**config.mk**
```make
export PLATFORM = asap7
export DESIGN_NAME = multicycle_ctrl
export DESIGN_NICKNAME = d
export VERILOG_FILES = /design/src/rtl/multicycle_ctrl.sv
export SDC_FILE = /design/constraint.sdc
export NUM_CORES = 1
export LEC_CHECK = 0
export BUFFER_PORTS_ARGS = -buffer_cell BUFx3_ASAP7_75t_R
export CAP_MARGIN = 20
export CORE_MARGIN = 0.75
export CORE_UTILIZATION = 35
export CORNER = BC
export DETAILED_ROUTE_END_ITERATION = 8
export HOLD_SLACK_MARGIN = 10.0
export PLACE_DENSITY = 0.56
export SLEW_MARGIN = 20
export SYNTH_ARGS = -nofsm -noshare
export SYNTH_HDL_FRONTEND = slang
export SYNTH_SLANG_ARGS = --single-unit
```
**constraint.sdc**
```tcl
# times in ps, capacitances in fF
create_clock -name clk -period 469 [get_ports clk]
set_clock_uncertainty 10 [all_clocks]
set_input_delay 23.45 -clock clk [delete_from_list [all_inputs] [get_ports clk]]
set_output_delay 23.45 -clock clk [all_outputs]
set_load 2 [all_outputs]
```
**src/rtl/multicycle_ctrl.sv**
```systemverilog
// Multi-cycle MIPS-subset control unit: a Moore FSM that sequences fetch, decode,
// execute, memory and writeback. A bounded wait counter traps stalled memory accesses.
module multicycle_ctrl #(
    parameter int MEM_TIMEOUT = 15
) (
    input  logic       clk,
    input  logic       rst_n,
    input  logic       run,
    input  logic [5:0] opcode,
    input  logic [5:0] funct,
    input  logic       mem_ready,
    output logic       MUXsel,
    output logic [3:0] alu_ctrl,
    output logic       pc_we,
    output logic       ir_we,
    output logic       reg_we,
    output logic       mem_req,
    output logic       mem_we,
    output logic       reg_dst,
    output logic       wb_sel,
    output logic       busy,
    output logic       err
);

    typedef enum logic [2:0] {
        S_IDLE   = 3'd0,
        S_FETCH  = 3'd1,
        S_DECODE = 3'd2,
        S_EXEC   = 3'd3,
        S_MEM    = 3'd4,
        S_WB     = 3'd5,
        S_ERR    = 3'd6
    } state_t;

    localparam int CW = $clog2(MEM_TIMEOUT + 1);
    localparam logic [CW-1:0] CNT_LAST = CW'(MEM_TIMEOUT - 1);
    localparam logic [CW-1:0] CNT_ONE  = CW'(1);

    localparam logic [5:0] OP_RTYPE = 6'h00;
    localparam logic [5:0] OP_ADDI  = 6'h08;
    localparam logic [5:0] OP_LW    = 6'h23;
    localparam logic [5:0] OP_SW    = 6'h2B;

    localparam logic [5:0] FN_ADD = 6'h20;
    localparam logic [5:0] FN_SUB = 6'h22;
    localparam logic [5:0] FN_AND = 6'h24;
    localparam logic [5:0] FN_OR  = 6'h25;
    localparam logic [5:0] FN_SLT = 6'h2A;

    localparam logic [3:0] ALU_ADD = 4'b0010;
    localparam logic [3:0] ALU_SUB = 4'b0110;
    localparam logic [3:0] ALU_AND = 4'b0000;
    localparam logic [3:0] ALU_OR  = 4'b0001;
    localparam logic [3:0] ALU_SLT = 4'b0111;

    state_t          state_q, state_d;
    logic [CW-1:0]   cnt_q, cnt_d;
    logic [5:0]      op_q, op_d;
    logic [5:0]      fn_q, fn_d;

    function automatic logic is_legal(input logic [5:0] op, input logic [5:0] fn);
        logic ok;
        case (op)
            OP_RTYPE: begin
                case (fn)
                    FN_ADD, FN_SUB, FN_AND, FN_OR, FN_SLT: ok = 1'b1;
                    default:                               ok = 1'b0;
                endcase
            end
            OP_ADDI, OP_LW, OP_SW: ok = 1'b1;
            default:               ok = 1'b0;
        endcase
        return ok;
    endfunction

    // Immediate-form instructions always add (address or addi); R-type follows funct.
    function automatic logic [3:0] alu_decode(input logic [5:0] op, input logic [5:0] fn);
        logic [3:0] code;
        if (op == OP_RTYPE) begin
            case (fn)
                FN_ADD:  code = ALU_ADD;
                FN_SUB:  code = ALU_SUB;
                FN_AND:  code = ALU_AND;
                FN_OR:   code = ALU_OR;
                FN_SLT:  code = ALU_SLT;
                default: code = ALU_AND;
            endcase
        end else begin
            code = ALU_ADD;
        end
        return code;
    endfunction

    // State, wait counter and captured instruction fields.
    always_ff @(posedge clk or negedge rst_n) begin
        if (!rst_n) begin
            state_q <= S_IDLE;
            cnt_q   <= '0;
            op_q    <= 6'h00;
            fn_q    <= 6'h00;
        end else begin
            state_q <= state_d;
            cnt_q   <= cnt_d;
            op_q    <= op_d;
            fn_q    <= fn_d;
        end
    end

    // Next-state logic; the counter defaults to zero so every entry into FETCH/MEM starts clean.
    always_comb begin
        state_d = state_q;
        cnt_d   = '0;
        op_d    = op_q;
        fn_d    = fn_q;
        case (state_q)
            S_IDLE: begin
                if (run) begin
                    state_d = S_FETCH;
                end else begin
                    state_d = S_IDLE;
                end
            end
            S_FETCH: begin
                if (mem_ready) begin
                    state_d = S_DECODE;
                end else if (cnt_q == CNT_LAST) begin
                    state_d = S_ERR;
                end else begin
                    cnt_d = cnt_q + CNT_ONE;
                end
            end
            S_DECODE: begin
                op_d = opcode;
                fn_d = funct;
                if (is_legal(opcode, funct)) begin
                    state_d = S_EXEC;
                end else begin
                    state_d = S_ERR;
                end
            end
            S_EXEC: begin
                if ((op_q == OP_LW) || (op_q == OP_SW)) begin
                    state_d = S_MEM;
                end else begin
                    state_d = S_WB;
                end
            end
            S_MEM: begin
                // A ready strobe in the final wait cycle still completes the access.
                if (mem_ready) begin
                    if (op_q == OP_LW) begin
                        state_d = S_WB;
                    end else if (run) begin
                        state_d = S_FETCH;
                    end else begin
                        state_d = S_IDLE;
                    end
                end else if (cnt_q == CNT_LAST) begin
                    state_d = S_ERR;
                end else begin
                    cnt_d = cnt_q + CNT_ONE;
                end
            end
            S_WB: begin
                if (run) begin
                    state_d = S_FETCH;
                end else begin
                    state_d = S_IDLE;
                end
            end
            S_ERR: begin
                state_d = S_ERR;
            end
            default: begin
                state_d = S_IDLE;
            end
        endcase
    end

    // Moore output decode; only the FETCH write enables look at mem_ready.
    always_comb begin
        MUXsel   = 1'b0;
        alu_ctrl = 4'b0000;
        pc_we    = 1'b0;
        ir_we    = 1'b0;
        reg_we   = 1'b0;
        mem_req  = 1'b0;
        mem_we   = 1'b0;
        reg_dst  = 1'b0;
        wb_sel   = 1'b0;
        busy     = 1'b0;
        err      = 1'b0;
        case (state_q)
            S_IDLE: begin
                busy = 1'b0;
            end
            S_FETCH: begin
                busy    = 1'b1;
                mem_req = 1'b1;
                ir_we   = mem_ready;
                pc_we   = mem_ready;
            end
            S_DECODE: begin
                busy = 1'b1;
            end
            S_EXEC: begin
                busy     = 1'b1;
                MUXsel   = (op_q != OP_RTYPE);
                alu_ctrl = alu_decode(op_q, fn_q);
            end
            S_MEM: begin
                busy     = 1'b1;
                mem_req  = 1'b1;
                mem_we   = (op_q == OP_SW);
                MUXsel   = (op_q != OP_RTYPE);
                alu_ctrl = alu_decode(op_q, fn_q);
            end
            S_WB: begin
                busy     = 1'b1;
                reg_we   = 1'b1;
                reg_dst  = (op_q == OP_RTYPE);
                wb_sel   = (op_q == OP_LW);
                MUXsel   = (op_q != OP_RTYPE);
                alu_ctrl = alu_decode(op_q, fn_q);
            end
            S_ERR: begin
                err = 1'b1;
            end
            default: begin
                err = 1'b0;
            end
        endcase
    end

endmodule
```
Word-level counts from Yosys, hierarchy flattened
Cells that the tools add are included.
{"block": "classes", "addsub": 1, "n_eq_ne": 21, "muxes": 26, "reduce_logical": 11}
{"op": "6-bit == test, second input constant", "n": 13}
{"op": "4-bit 2-to-1 mux", "n": 5}
{"op": "3-bit case mux with 6 select lines", "n": 1}
{"op": "3-bit 2-to-1 mux", "n": 5}
{"op": "1-bit 2-to-1 mux", "n": 13}
{"op": "6-bit zero test", "n": 2}
{"op": "3-bit case mux with 4 select lines", "n": 1}
{"op": "5-bit OR reduction", "n": 2}
{"op": "3-bit == test, second input constant", "n": 3}
{"op": "3-bit by 2-bit == test with 1-bit output, second input constant", "n": 2}
{"op": "6-bit by 4-bit == test with 1-bit output, second input constant", "n": 1}
{"op": "6-bit nonzero test", "n": 1}
{"op": "3-bit OR reduction", "n": 2}
{"op": "4-bit by 1-bit adder with 4-bit output, second input constant", "n": 1}
{"op": "4-bit == test, second input constant", "n": 1}
{"op": "2-bit OR reduction", "n": 2}
{"op": "3-bit by 1-bit == test with 1-bit output, second input constant", "n": 1}
{"op": "3-bit zero test", "n": 1}
{"op": "1-bit case mux with 2 select lines", "n": 1}
{"op": "1-bit logical OR", "n": 1}
{"block": "totals", "regBits": 19, "inputBits": 16, "wordCells": 63}

Logic depth before layout (Yosys ltp)
Gate-level depths: netlist (run 1).
{"block": "depth", "depth_word": 7, "ltp_mapped": 5, "depth_no_buf": 4}

Worst setup path after synthesis (run 1)
Ideal clock, no wire load.
{"block": "synth_path", "path_type": "reg2out", "startpoint": "reg state_q[0]", "endpoint": "out alu_ctrl[2]", "t_arrival_ps": 139.5, "required_time_ps": 435.6, "slack_ps": 296.0, "stages_incl_launch_ff": 5, "n_path_buf": 0, "path_cell_list": "DFFASRHQNx1 INVx2 AND3x1 AO21x1 AND4x1"}
{"block": "synth_via", "elab_chain_cells": 3, "word_cells_on_any_way": 5, "classes_between": "3 x eq/ne; 1 x mux; 1 x reduce/logical"}
{"element": "start, declared", "line": "56", "source": "state_t state_q, state_d;"}
{"element": "start signal, assigned", "line": "102", "source": "state_q <= state_d;"}
{"element": "3-bit == test or 3-bit by 2-bit == test with 1-bit output (tied branches)", "line": "193", "source": "case (state_q)"}
{"element": "3-bit OR reduction (no source line) (*)"}
{"element": "4-bit 2-to-1 mux (*)"}
{"element": "end, declared", "line": "13", "source": "output logic [3:0] alu_ctrl,"}
Every way passes the cells marked *; elsewhere a longest branch is shown, timed or not.

Final worst setup path (run 1)
{"block": "layout_path", "startpoint": "reg state_q[1]", "endpoint": "out alu_ctrl[2]"}
The elaborated chain is that of the path after synthesis.

==> results of run 1 <==
[worst min-delay path by stage]
stage	to	slack, ps	cells after the start
final	fn_q[0]$_DFFE_PN0P_	12	5
after global routing	state_q[2]$_DFF_PN0_	12	4
after CTS	fn_q[0]$_DFFE_PN0P_	12	5
after detailed placement	cnt_q[1]$_DFF_PN0_	17	1
after global placement	fn_q[5]$_DFFE_PN0P_	16	1
after floorplan	cnt_q[0]$_DFF_PN0_	-3	0
[metrics by stage]
stage | setup WS (ps) | utilization (%) | power, W | std cells | hold WS (ps)
6_report | 203.8 | 48.33 | 0.0003361 | 252 | 12.01
5_1_grt | 198.6 | 48.33 | 0.0003486 | 252 | 11.74
4_1_cts | 205.8 | 48.33 | 0.0003365 | 252 | 11.59
3_5_place_dp | 248.2 | 44.04 | 0.0002902 | 225 | 16.76
3_3_place_gp | 251.5 | 44.04 | 0.0002879 | 225 | 16.33
2_1_floorplan | 296.0 | - | 0.0002599 | 151 | -3.454
[cell usage in the layout (no fill, tap or decap), types with 2 or more instances in the layout]
cell,instances
DFFASRHQNx1,19
AND3x1,7
BUFx2,26
OR5x1,2
INVx1,17
OR4x1,3
AND2x2,14
AO21x1,10
AND3x2,2
NOR2x1,8
OA21x2,7
XOR2x2,2
NAND2x1,8
OR3x1,3
TIEHIx1,19
OAI21x1,2
BUFx3,28
OA211x2,2
AND4x1,6
AO32x1,3
[repair_timing]
action                    4_1_cts  5_1_grt
resized for setup               0        0
hold endpoints to repair       33        0
hold buffers                   23        0
[logic make-up after synthesis]
logic type | share of synthesized area (%)
xor gates and xnor gates | 2.808
AOI/OAI and AO/OA | 17.26
other | 0.4955
buffers and inverters | 7.597
DFF | 40.79
and+or+nand+nor | 31.05
[final cells by class]
| type | instances | area [um2] |
|---|---|---|
| clock buffers | 4 | 0.4520 |
| fillers | 270 | 25.66 |
| inverters | 18 | 0.8019 |
| multi-input cells | 88 | 9.025 |
| flip-flops and latches | 19 | 7.203 |
| well taps | 52 | 1.516 |
| tie cells | 20 | 0.8748 |
| repair buffers | 51 | 4.126 |
[routing by layer]
layer | up-vias | track usage (%) | share of wire, %
M1 | 565 | - | -
M3 | 88 | 13.93 | 53
M4 | 25 | 2.087 | 6.6
M2 | 781 | 12.62 | 38
M7 | - | 0 | 0
M6 | 0 | 0 | 0
M5 | 0 | 1.501 | 2.8
[report_power, final]
part           switching [W]  total [W]  internal [W]
Sequential         0.0000352   0.000126     0.0000911
Clock              0.0000200  0.0000430     0.0000231
Combinational      0.0000774   0.000167     0.0000894
[flip-flops by register name, summed over array words and instances (netlist names)]
| name | flops |
|---|---|
| cnt_q | 4 |
| fn_q | 6 |
| op_q | 6 |
| state_q | 3 |
[worst max-delay path, delay by kind of cell (launching register included)]
family                 cells  cell delay, ps
DFF                        1              75
buffers and inverters      2              51
and+or+nand+nor            2              51
AOI/OAI and AO/OA          1              19
==> flow_summary_export.csv, run 1 <==
group,metric,value,unit
status,status,"finished, final reports clean",
critical_path,cp_slowest_cell,"DFFASRHQNx1",
clock_network,cts_root_buf,"BUFx2",
synthesis,syn-cell-area,17.66,um2
floorplanning,die_h,8.602,um
synthesis,yosys_register_bits,19,
clock_network,clkTransAtPathRegs,26,ps
timing,final.period_utilization,56.55,%
critical_path,reg2reg_depth,4,
clock_network,numCtsBuffers,3,
detailed_routing,drc_errors,0,
critical_path,path_max_fanout,13,
global_routing,grt_start_max_net_pins,20,
detailed_routing,drt-m2-wl,136,um
critical_path,path_class,"flop to output port",
timing,slew_headroom,75.80,%
floorplanning,core,49.66,um2
placed_design,placed_cell_area,21.87,um2
power,total_leakage_power,12.09,nW
synthesis,synth_area_leaders,"DFFASRHQNx1, AND2x2, AO21x1",
power,cellPowerDensity,14010,nW/um2
timing,rsz0062_at_grt,"no",
timing,min_period,265.2,ps
critical_path,arrival,232,ps
global_routing,grt_pass1_wl,605,um
min_path,hold_path.class,"primary input to flop",
clock_network,cts_max_path_buffers,2,
final_layout,antenna_cells,0,
detailed_routing,num_vias,1459,
floorplanning,die_area,73.99,um2
critical_path,critPathRequiredTime,436,ps
synthesis,yosys_most_used_dff,"DFFASRHQNx1",
critical_path,startpoint_type,"flop",
critical_path,rr_endpoint,"op_q[0]$_DFFE_PN0P_",
synthesis,synthCells,133,
timing,finalSetupViolations,0,
critical_path,slowest_delay,75,ps
critical_path,endpoint_kind,"output port",
detailed_routing,postRouteAntennaNets,0,
clock_network,postCtsSetupBuffers,0,
final_layout,final_nets,217,
floorplanning,start_util,35.55,%
synthesis,ys_top_cells_by_count,"DFFASRHQNx1, INVx1, AND2x2",
min_path,hp-start,"funct[0]",
timing,hold_viol,0,
detailed_routing,drt-initial-drc-count,24,
synthesis,syn_area_per_cell,0.1328,um2
synthesis,synth.top_cell.area_share,40.79,%
power,vdd_ir_drop_max,1921,uV
detailed_routing,drtPass1Iterations,4,
critical_path,cp_cell_sequence,"INVx1 > AND3x1 > AO21x1 > AND4x1 > BUFx3",
floorplanning,io_pins,30,
detailed_routing,via_per_inst,5.790,
critical_path,crit_end,"alu_ctrl[2]",
global_routing,grt_pass1_vias,1426,
detailed_routing,wl_per_cell,1.437,um
detailed_routing,m3_wirelength,191,um
final_layout,drive_above_1_share,43.00,%
placed_design,port_buffers,28,
job,drv_cap,0,
critical_path,rr_startpoint,"state_q[2]$_DFF_PN0_",
synthesis,seq_area_frac_synth,40.79,%
timing,max_freq,3771,MHz
synthesis,ys_async_sr_fraction,100.0,%
timing,fin_setup_tns,0,ps
floorplanning,die_w,8.602,um
critical_path,reg2reg_setup_slack,263,ps
critical_path,crit_start,"state_q[1]$_DFF_PN0_",
detailed_routing,m4WireLength,24,um
global_routing,overflow,0,
synthesis,synth_cell_types,32,
clock_network,cts_tree,"built",
detailed_routing,drt_wl_total,362,um
synthesis,yosysWarnings,1,
final_layout,final_area,24.00,um2
timing,worst_slew_pin_slew,77.44,ps
placed_design,place_hpwl,279.5,um
floorplanning,num_rows,26,
synthesis,yosysTopAreaCell,"DFFASRHQNx1",
clock_network,cts_sinks,19,
timing,maxSlewViolCount,0,
clock_network,htreeDepth,1,
clock_network,clkLatencyLatePin,35,ps
placed_design,place.gp.congestion,0.5245,
final_layout,area_delta_synth_final,35.92,%
synthesis,synth.most_common_cell,"DFFASRHQNx1",
global_routing,grt_usage,6.286,%
No activity file was read; power rests on OpenSTA's default activity.
==> run 2: changes to the inputs <==
ABC_AREA = 1   (was not set)
PLACE_DENSITY = 0.57   (was 0.56)
clock period = 215 ps   (was 469 ps; I/O delays follow)
==> run 2 against run 1 <==
  * First-iteration DRC count is the same
  * Critical path depth grew 3
  * Sequential share of layout area shrank 5.1 points
  * Final cell count grew 28%
  * Power grew to 2.5 times the previous value
  * Critical endpoint is now alu_ctrl[0]
  * Largest power group unchanged
==> flow_summary_export.csv, run 2 <==
group,metric,value,unit
critical_path,crit_start,"state_q[1]$_DFF_PN0_",
global_routing,grt_pass1_wl,661,um
final_layout,drive_above_1_share,39.10,%
detailed_routing,drt_wl_total,378,um
clock_network,clkTransAtPathRegs,24,ps
final_layout,final_common_cell,"BUFx2",
timing,max_freq,4815,MHz
timing,setup_ws,7.311,ps
job,drv_cap,0,
synthesis,yosysTopAreaCell,"DFFASRHQNx1",
detailed_routing,postRouteAntennaNets,0,
placed_design,placed_cell_area,24.54,um2
floorplanning,num_rows,28,
clock_network,cts_root_buf,"BUFx2",
clock_network,cts_tree,"built",
synthesis,ys_top_cells_by_count,"NOR2x1, INVx1, DFFASRHQNx1",
timing,slew_headroom,80.22,%
timing,final.period_utilization,96.60,%
critical_path,critPathRequiredTime,194,ps
power,cellPowerDensity,29270,nW/um2
power,vdd_ir_drop_max,5526,uV
detailed_routing,drt-initial-drc-count,24,
clock_network,cts_sinks,19,
synthesis,seq_area_frac_synth,35.34,%
critical_path,startpoint_type,"flop",
global_routing,grt_start_max_net_pins,20,
critical_path,arrival,187,ps
status,status,"finished, final reports clean",
detailed_routing,num_vias,1643,
final_layout,final_area,28.93,um2
critical_path,path_max_fanout,7,
detailed_routing,drc_errors,0,
clock_network,cts_max_path_buffers,2,
timing,hold_viol,0,
synthesis,syn_area_per_cell,0.1206,um2
synthesis,syn-cell-area,20.38,um2
detailed_routing,wl_per_cell,1.174,um
synthesis,synth_area_leaders,"DFFASRHQNx1, NOR2x1, NAND2x1",
placed_design,place_hpwl,285.7,um
power,p_total,0.0008468,W
min_path,hold_path.class,"primary input to flop",
global_routing,overflow,0,
placed_design,place.gp.congestion,0.5082,
placed_design,dp_slack,32.60,ps
critical_path,endpoint_kind,"output port",
timing,maxSlewViolCount,0,
detailed_routing,via_per_inst,5.102,
clock_network,htreeDepth,1,
clock_network,numCtsBuffers,3,
power,total_leakage_power,15.28,nW
critical_path,rr_startpoint,"state_q[1]$_DFF_PN0_",
synthesis,ys_async_sr_fraction,100.0,%
floorplanning,io_pins,30,
critical_path,path_class,"flop to output port",
final_layout,area_delta_synth_final,41.92,%
synthesis,synth.top_cell.area_share,35.34,%
detailed_routing,drtPass1Iterations,2,
synthesis,yosys_most_used_dff,"DFFASRHQNx1",
final_layout,antenna_cells,0,
synthesis,synth.most_common_cell,"NOR2x1",
placed_design,port_buffers,28,
synthesis,yosysWarnings,1,
floorplanning,start_util,35.41,%
synthesis,synth_cell_types,28,
final_layout,final_cell_mix,"BUFx2, BUFx3, NOR2x1",
synthesis,yosys_register_bits,19,
timing,min_period,207.7,ps
clock_network,clkLatencyLatePin,33,ps
floorplanning,die_w,9.131,um
final_layout,reg_top3,"fn_q (6), op_q (6), cnt_q (4)",
floorplanning,core,57.56,um2
timing,worst_slew_pin_slew,63.28,ps
final_layout,final_nets,283,
floorplanning,die_area,83.38,um2
timing,finalSetupViolations,0,
global_routing,grt_usage,5.883,%
synthesis,synthCells,169,
global_routing,grt_pass1_vias,1648,
min_path,hp-start,"funct[3]",
floorplanning,die_h,9.131,um
[run 2: where the power goes]
part	leakage (nW)	switching [W]	total (W)	internal, W
clock network	0.174	0.0000409	0.0000658	0.0000249
logic	13.0	0.000274	0.000544	0.000271
registers	2.09	0.0000456	0.000237	0.000191
total	15.3	0.000360	0.000847	0.000487
[run 2: layout make-up]
cell class	count	area [um2]
fillers	350	28.64
multi-input cells	114	10.96
flip-flops and latches	19	7.203
repair buffers	83	6.721
well taps	56	1.633
inverters	26	1.239
tie cells	20	0.8748
clock buffers	4	0.2916
[run 2: worst paths after layout]
kind	slack (ps)	endpoint	depth (start not counted)
setup / recovery	7	alu_ctrl[0]	8
hold / removal	11	fn_q[3]$_DFFE_PN0P_	5
setup reg to reg	14	state_q[2]$_DFF_PN0_	10
hold reg to reg	39	fn_q[5]$_DFFE_PN0P_	2
max in group asynchronous	164	state_q[0]$_DFF_PN0_	5
min in group asynchronous	16	cnt_q[3]$_DFF_PN0_	5
[run 2: timing repair]
item                                    in CTS  in global routing
setup buffers                                7                  5
endpoints found under the setup margin       2                  2
hold buffers                                41                  0
resized for setup                            0                  0
endpoints found under the hold margin       36                  0
[run 2: worst max-delay path, cell delays in order (launching register included)]
cell and delay, ps:
DFFASRHQNx1 49, BUFx6f 19, INVx6 7, NOR2x1 9, AO21x1 19, INVx1 9, OR2x2 18, AOI21x1 7
BUFx3 15
[run 2: cell families after synthesis]
group | after synthesis | share of synthesized area [%]
flip-flops | 19 | 35.34
other | 2 | 0.4292
AO/OA/AOI/OAI | 28 | 14.02
AND/OR/NAND/NOR | 85 | 38.98
buffers and inverters | 34 | 10.44
XOR/XNOR | 1 | 0.7868
[run 2: metal layers]
metal / up-vias / share of wire [%] / GRT usage (%) / wire (um)
M7: - / 0 / 0 / 0
M6: 0 / 0 / 0 / 0
M5: 0 / 2.6 / 1.809 / 10
M4: 13 / 7.4 / 1.774 / 28
M3: 61 / 53 / 13.25 / 201
M2: 864 / 36 / 11.43 / 137
M1: 705 / - / - / -
[run 2: stage by stage]
step / std cells / hold slack (ps) / util [%] / setup TNS (ps)
finish: 322 / 11.18 / 50.25 / 0
global route: 322 / 10.80 / 50.25 / -0.1638
CTS: 317 / 10.30 / 49.49 / 0
detailed placement: 265 / 3.580 / 42.63 / 0
global placement: 265 / 3.649 / 42.63 / 0
floorplan: 187 / -16.15 / - / 0
==> run 3: changes to the inputs <==
clock period = 180 ps   (was 215 ps; I/O delays follow)
==> run 3 against run 2 <==
  * The flow now finishes with violations (negative setup slack)
  * Critical path depth is 1 lower
  * Non-clock buffer count is 21 higher
  * Sequential share of layout area is 2.5 points lower
  * Wire length is 9.8% higher
  * Combinational power is 49% higher
  * Die area stayed put
  * Highest routed layer unchanged
==> flow_summary_export.csv, run 3 (synthesized netlist as in run 2, its figures left out) <==
group,metric,value,unit
placed_design,placed_cell_area,25.03,um2
clock_network,clkLatencyLatePin,36,ps
clock_network,cts_tree,"built",
final_layout,final_nets,304,
floorplanning,start_util,35.41,%
clock_network,numCtsBuffers,3,
timing,maxSlewViolCount,0,
floorplanning,num_rows,28,
final_layout,instances_no_fill,343,
critical_path,path_class,"flop to output port",
detailed_routing,drc_errors,0,
critical_path,path_max_fanout,3,
critical_path,endpoint_kind,"output port",
timing,finalSetupViolations,19,
power,total_leakage_power,18.59,nW
clock_network,cts_root_buf,"BUFx2",
timing,setup_ws,-23.15,ps
global_routing,grt_pass1_wl,692,um
timing,rsz0062_at_grt,"yes",
floorplanning,core,57.56,um2
placed_design,place.gp.congestion,0.5399,
placed_design,port_buffers,28,
placed_design,place_hpwl,293.7,um
detailed_routing,drt-initial-drc-count,24,
final_layout,final_cell_mix,"BUFx2, BUFx3, NOR2x1",
job,drv_cap,0,
detailed_routing,num_vias,1730,
timing,final.period_utilization,112.9,%
power,vdd_ir_drop_max,6674,uV
status,violations,"negative setup slack",
detailed_routing,via_per_inst,5.044,
clock_network,clkTransAtPathRegs,29,ps
critical_path,critPathRequiredTime,161,ps
timing,max_freq,4922,MHz
min_path,hold_path.class,"primary input to flop",
status,status,"complete, but fails checks",
floorplanning,io_pins,30,
detailed_routing,wl_per_cell,1.210,um
clock_network,cts_max_path_buffers,2,
final_layout,nFillCells,349,
detailed_routing,drt_wl_total,415,um
final_layout,area_delta_synth_final,57.80,%
global_routing,grt_pass1_vias,1720,
power,p_total,0.001163,W
detailed_routing,m4WireLength,24,um
power,cellPowerDensity,36170,nW/um2
timing,min_period,203.2,ps
final_layout,final_area,32.16,um2
detailed_routing,drtPass1Iterations,3,
placed_design,dp_cells,270,
global_routing,overflow,0,
final_layout,drive_above_1_share,49.13,%
detailed_routing,drt-m2-wl,152,um
global_routing,grt_start_max_net_pins,20,
critical_path,arrival,184,ps
timing,worst_slew_pin_slew,62.27,ps
floorplanning,die_area,83.38,um2
timing,slew_headroom,80.54,%
final_layout,antenna_cells,0,
final_layout,final_common_cell,"BUFx2",
clock_network,htreeDepth,1,
detailed_routing,postRouteAntennaNets,0,
clock_network,cts_sinks,19,
floorplanning,die_h,9.131,um
critical_path,startpoint_type,"flop",
detailed_routing,m3_wirelength,226,um
timing,hold_viol,0,
floorplanning,die_w,9.131,um
global_routing,grt_usage,6.279,%
final_layout,reg_top3,"fn_q (6), op_q (6), cnt_q (4)",
==> run 3: layout make-up <==
type | count | area [um2] | share of cell area (%)
timing repair buffer | 104 | 9.083 | 28.24
clock buffer | 3 | 0.2187 | 0.6800
clock inverter | 1 | 0.08748 | 0.2720
inverter | 26 | 1.341 | 4.170
sequential | 19 | 7.203 | 22.39
multi-input combinational | 114 | 11.72 | 36.45
tap | 56 | 1.633 | 5.077
tie | 20 | 0.8748 | 2.720
==> run 3: layer usage <==
| layer | vias to the layer above | track usage, % | part of all wire (%) |
|---|---|---|---|
| M2 | 913 | 12.15 | 37 |
| M6 | 0 | 0 | 0 |
| M4 | 14 | 1.630 | 5.8 |
| M7 | - | 0 | 0 |
| M1 | 747 | - | - |
| M3 | 56 | 14.39 | 54 |
| M5 | 0 | 1.910 | 2.9 |
==> run 3: final timing paths <==
path	endpoint	start	slack [ps]	cells after the start
min reg2reg	fn_q[5]$_DFFE_PN0P_	fn_q[5]$_DFFE_PN0P_	38	2
max in group asynchronous	fn_q[4]$_DFFE_PN0P_	rst_n	132	5
min in group asynchronous	cnt_q[1]$_DFF_PN0_	rst_n	11	5
max reg2reg	cnt_q[2]$_DFF_PN0_	state_q[2]$_DFF_PN0_	-10	8
min	state_q[0]$_DFF_PN0_	run	10	7
max	alu_ctrl[0]	state_q[2]$_DFF_PN0_	-23	7
==> run 3: timing repair <==
item,CTS,global route
setup buffers,15,5
resized for setup,16,19
hold endpoints to repair,38,0
pin swaps,11,7
hold buffers,49,0
gates cloned,0,1
endpoints found under the setup margin,10,27
==> run 3: critical path, cell delays in order (launching register included) <==
cell	delay [ps]
DFFASRHQNx1	55
BUFx6f	20
NOR2x2	7
AO21x1	13
INVx1	8
OR2x2	19
AOI21x1	9
BUFx3	14
==> run 3: stage by stage <==
| stage | setup slack (ps) | utilization, % | setup TNS [ps] | hold WS (ps) |
|---|---|---|---|---|
| finish | -23.15 | 55.88 | -236.4 | 10.48 |
| global route | -29.74 | 55.88 | -344.4 | 10.88 |
| CTS | -23.05 | 53.90 | -175.3 | 10.14 |
| detailed placement | 9.865 | 43.49 | 0 | 2.658 |
| global placement | 13.53 | 43.49 | 0 | 2.328 |
| floorplan | 24.28 | - | 0 | -17.90 |
==> run 3: where the power goes <==
| group | switching (W) | internal (W) |
|---|---|---|
| registers | 0.0000430 | 0.000228 |
| logic | 0.000395 | 0.000414 |
| clock network | 0.0000568 | 0.0000264 |
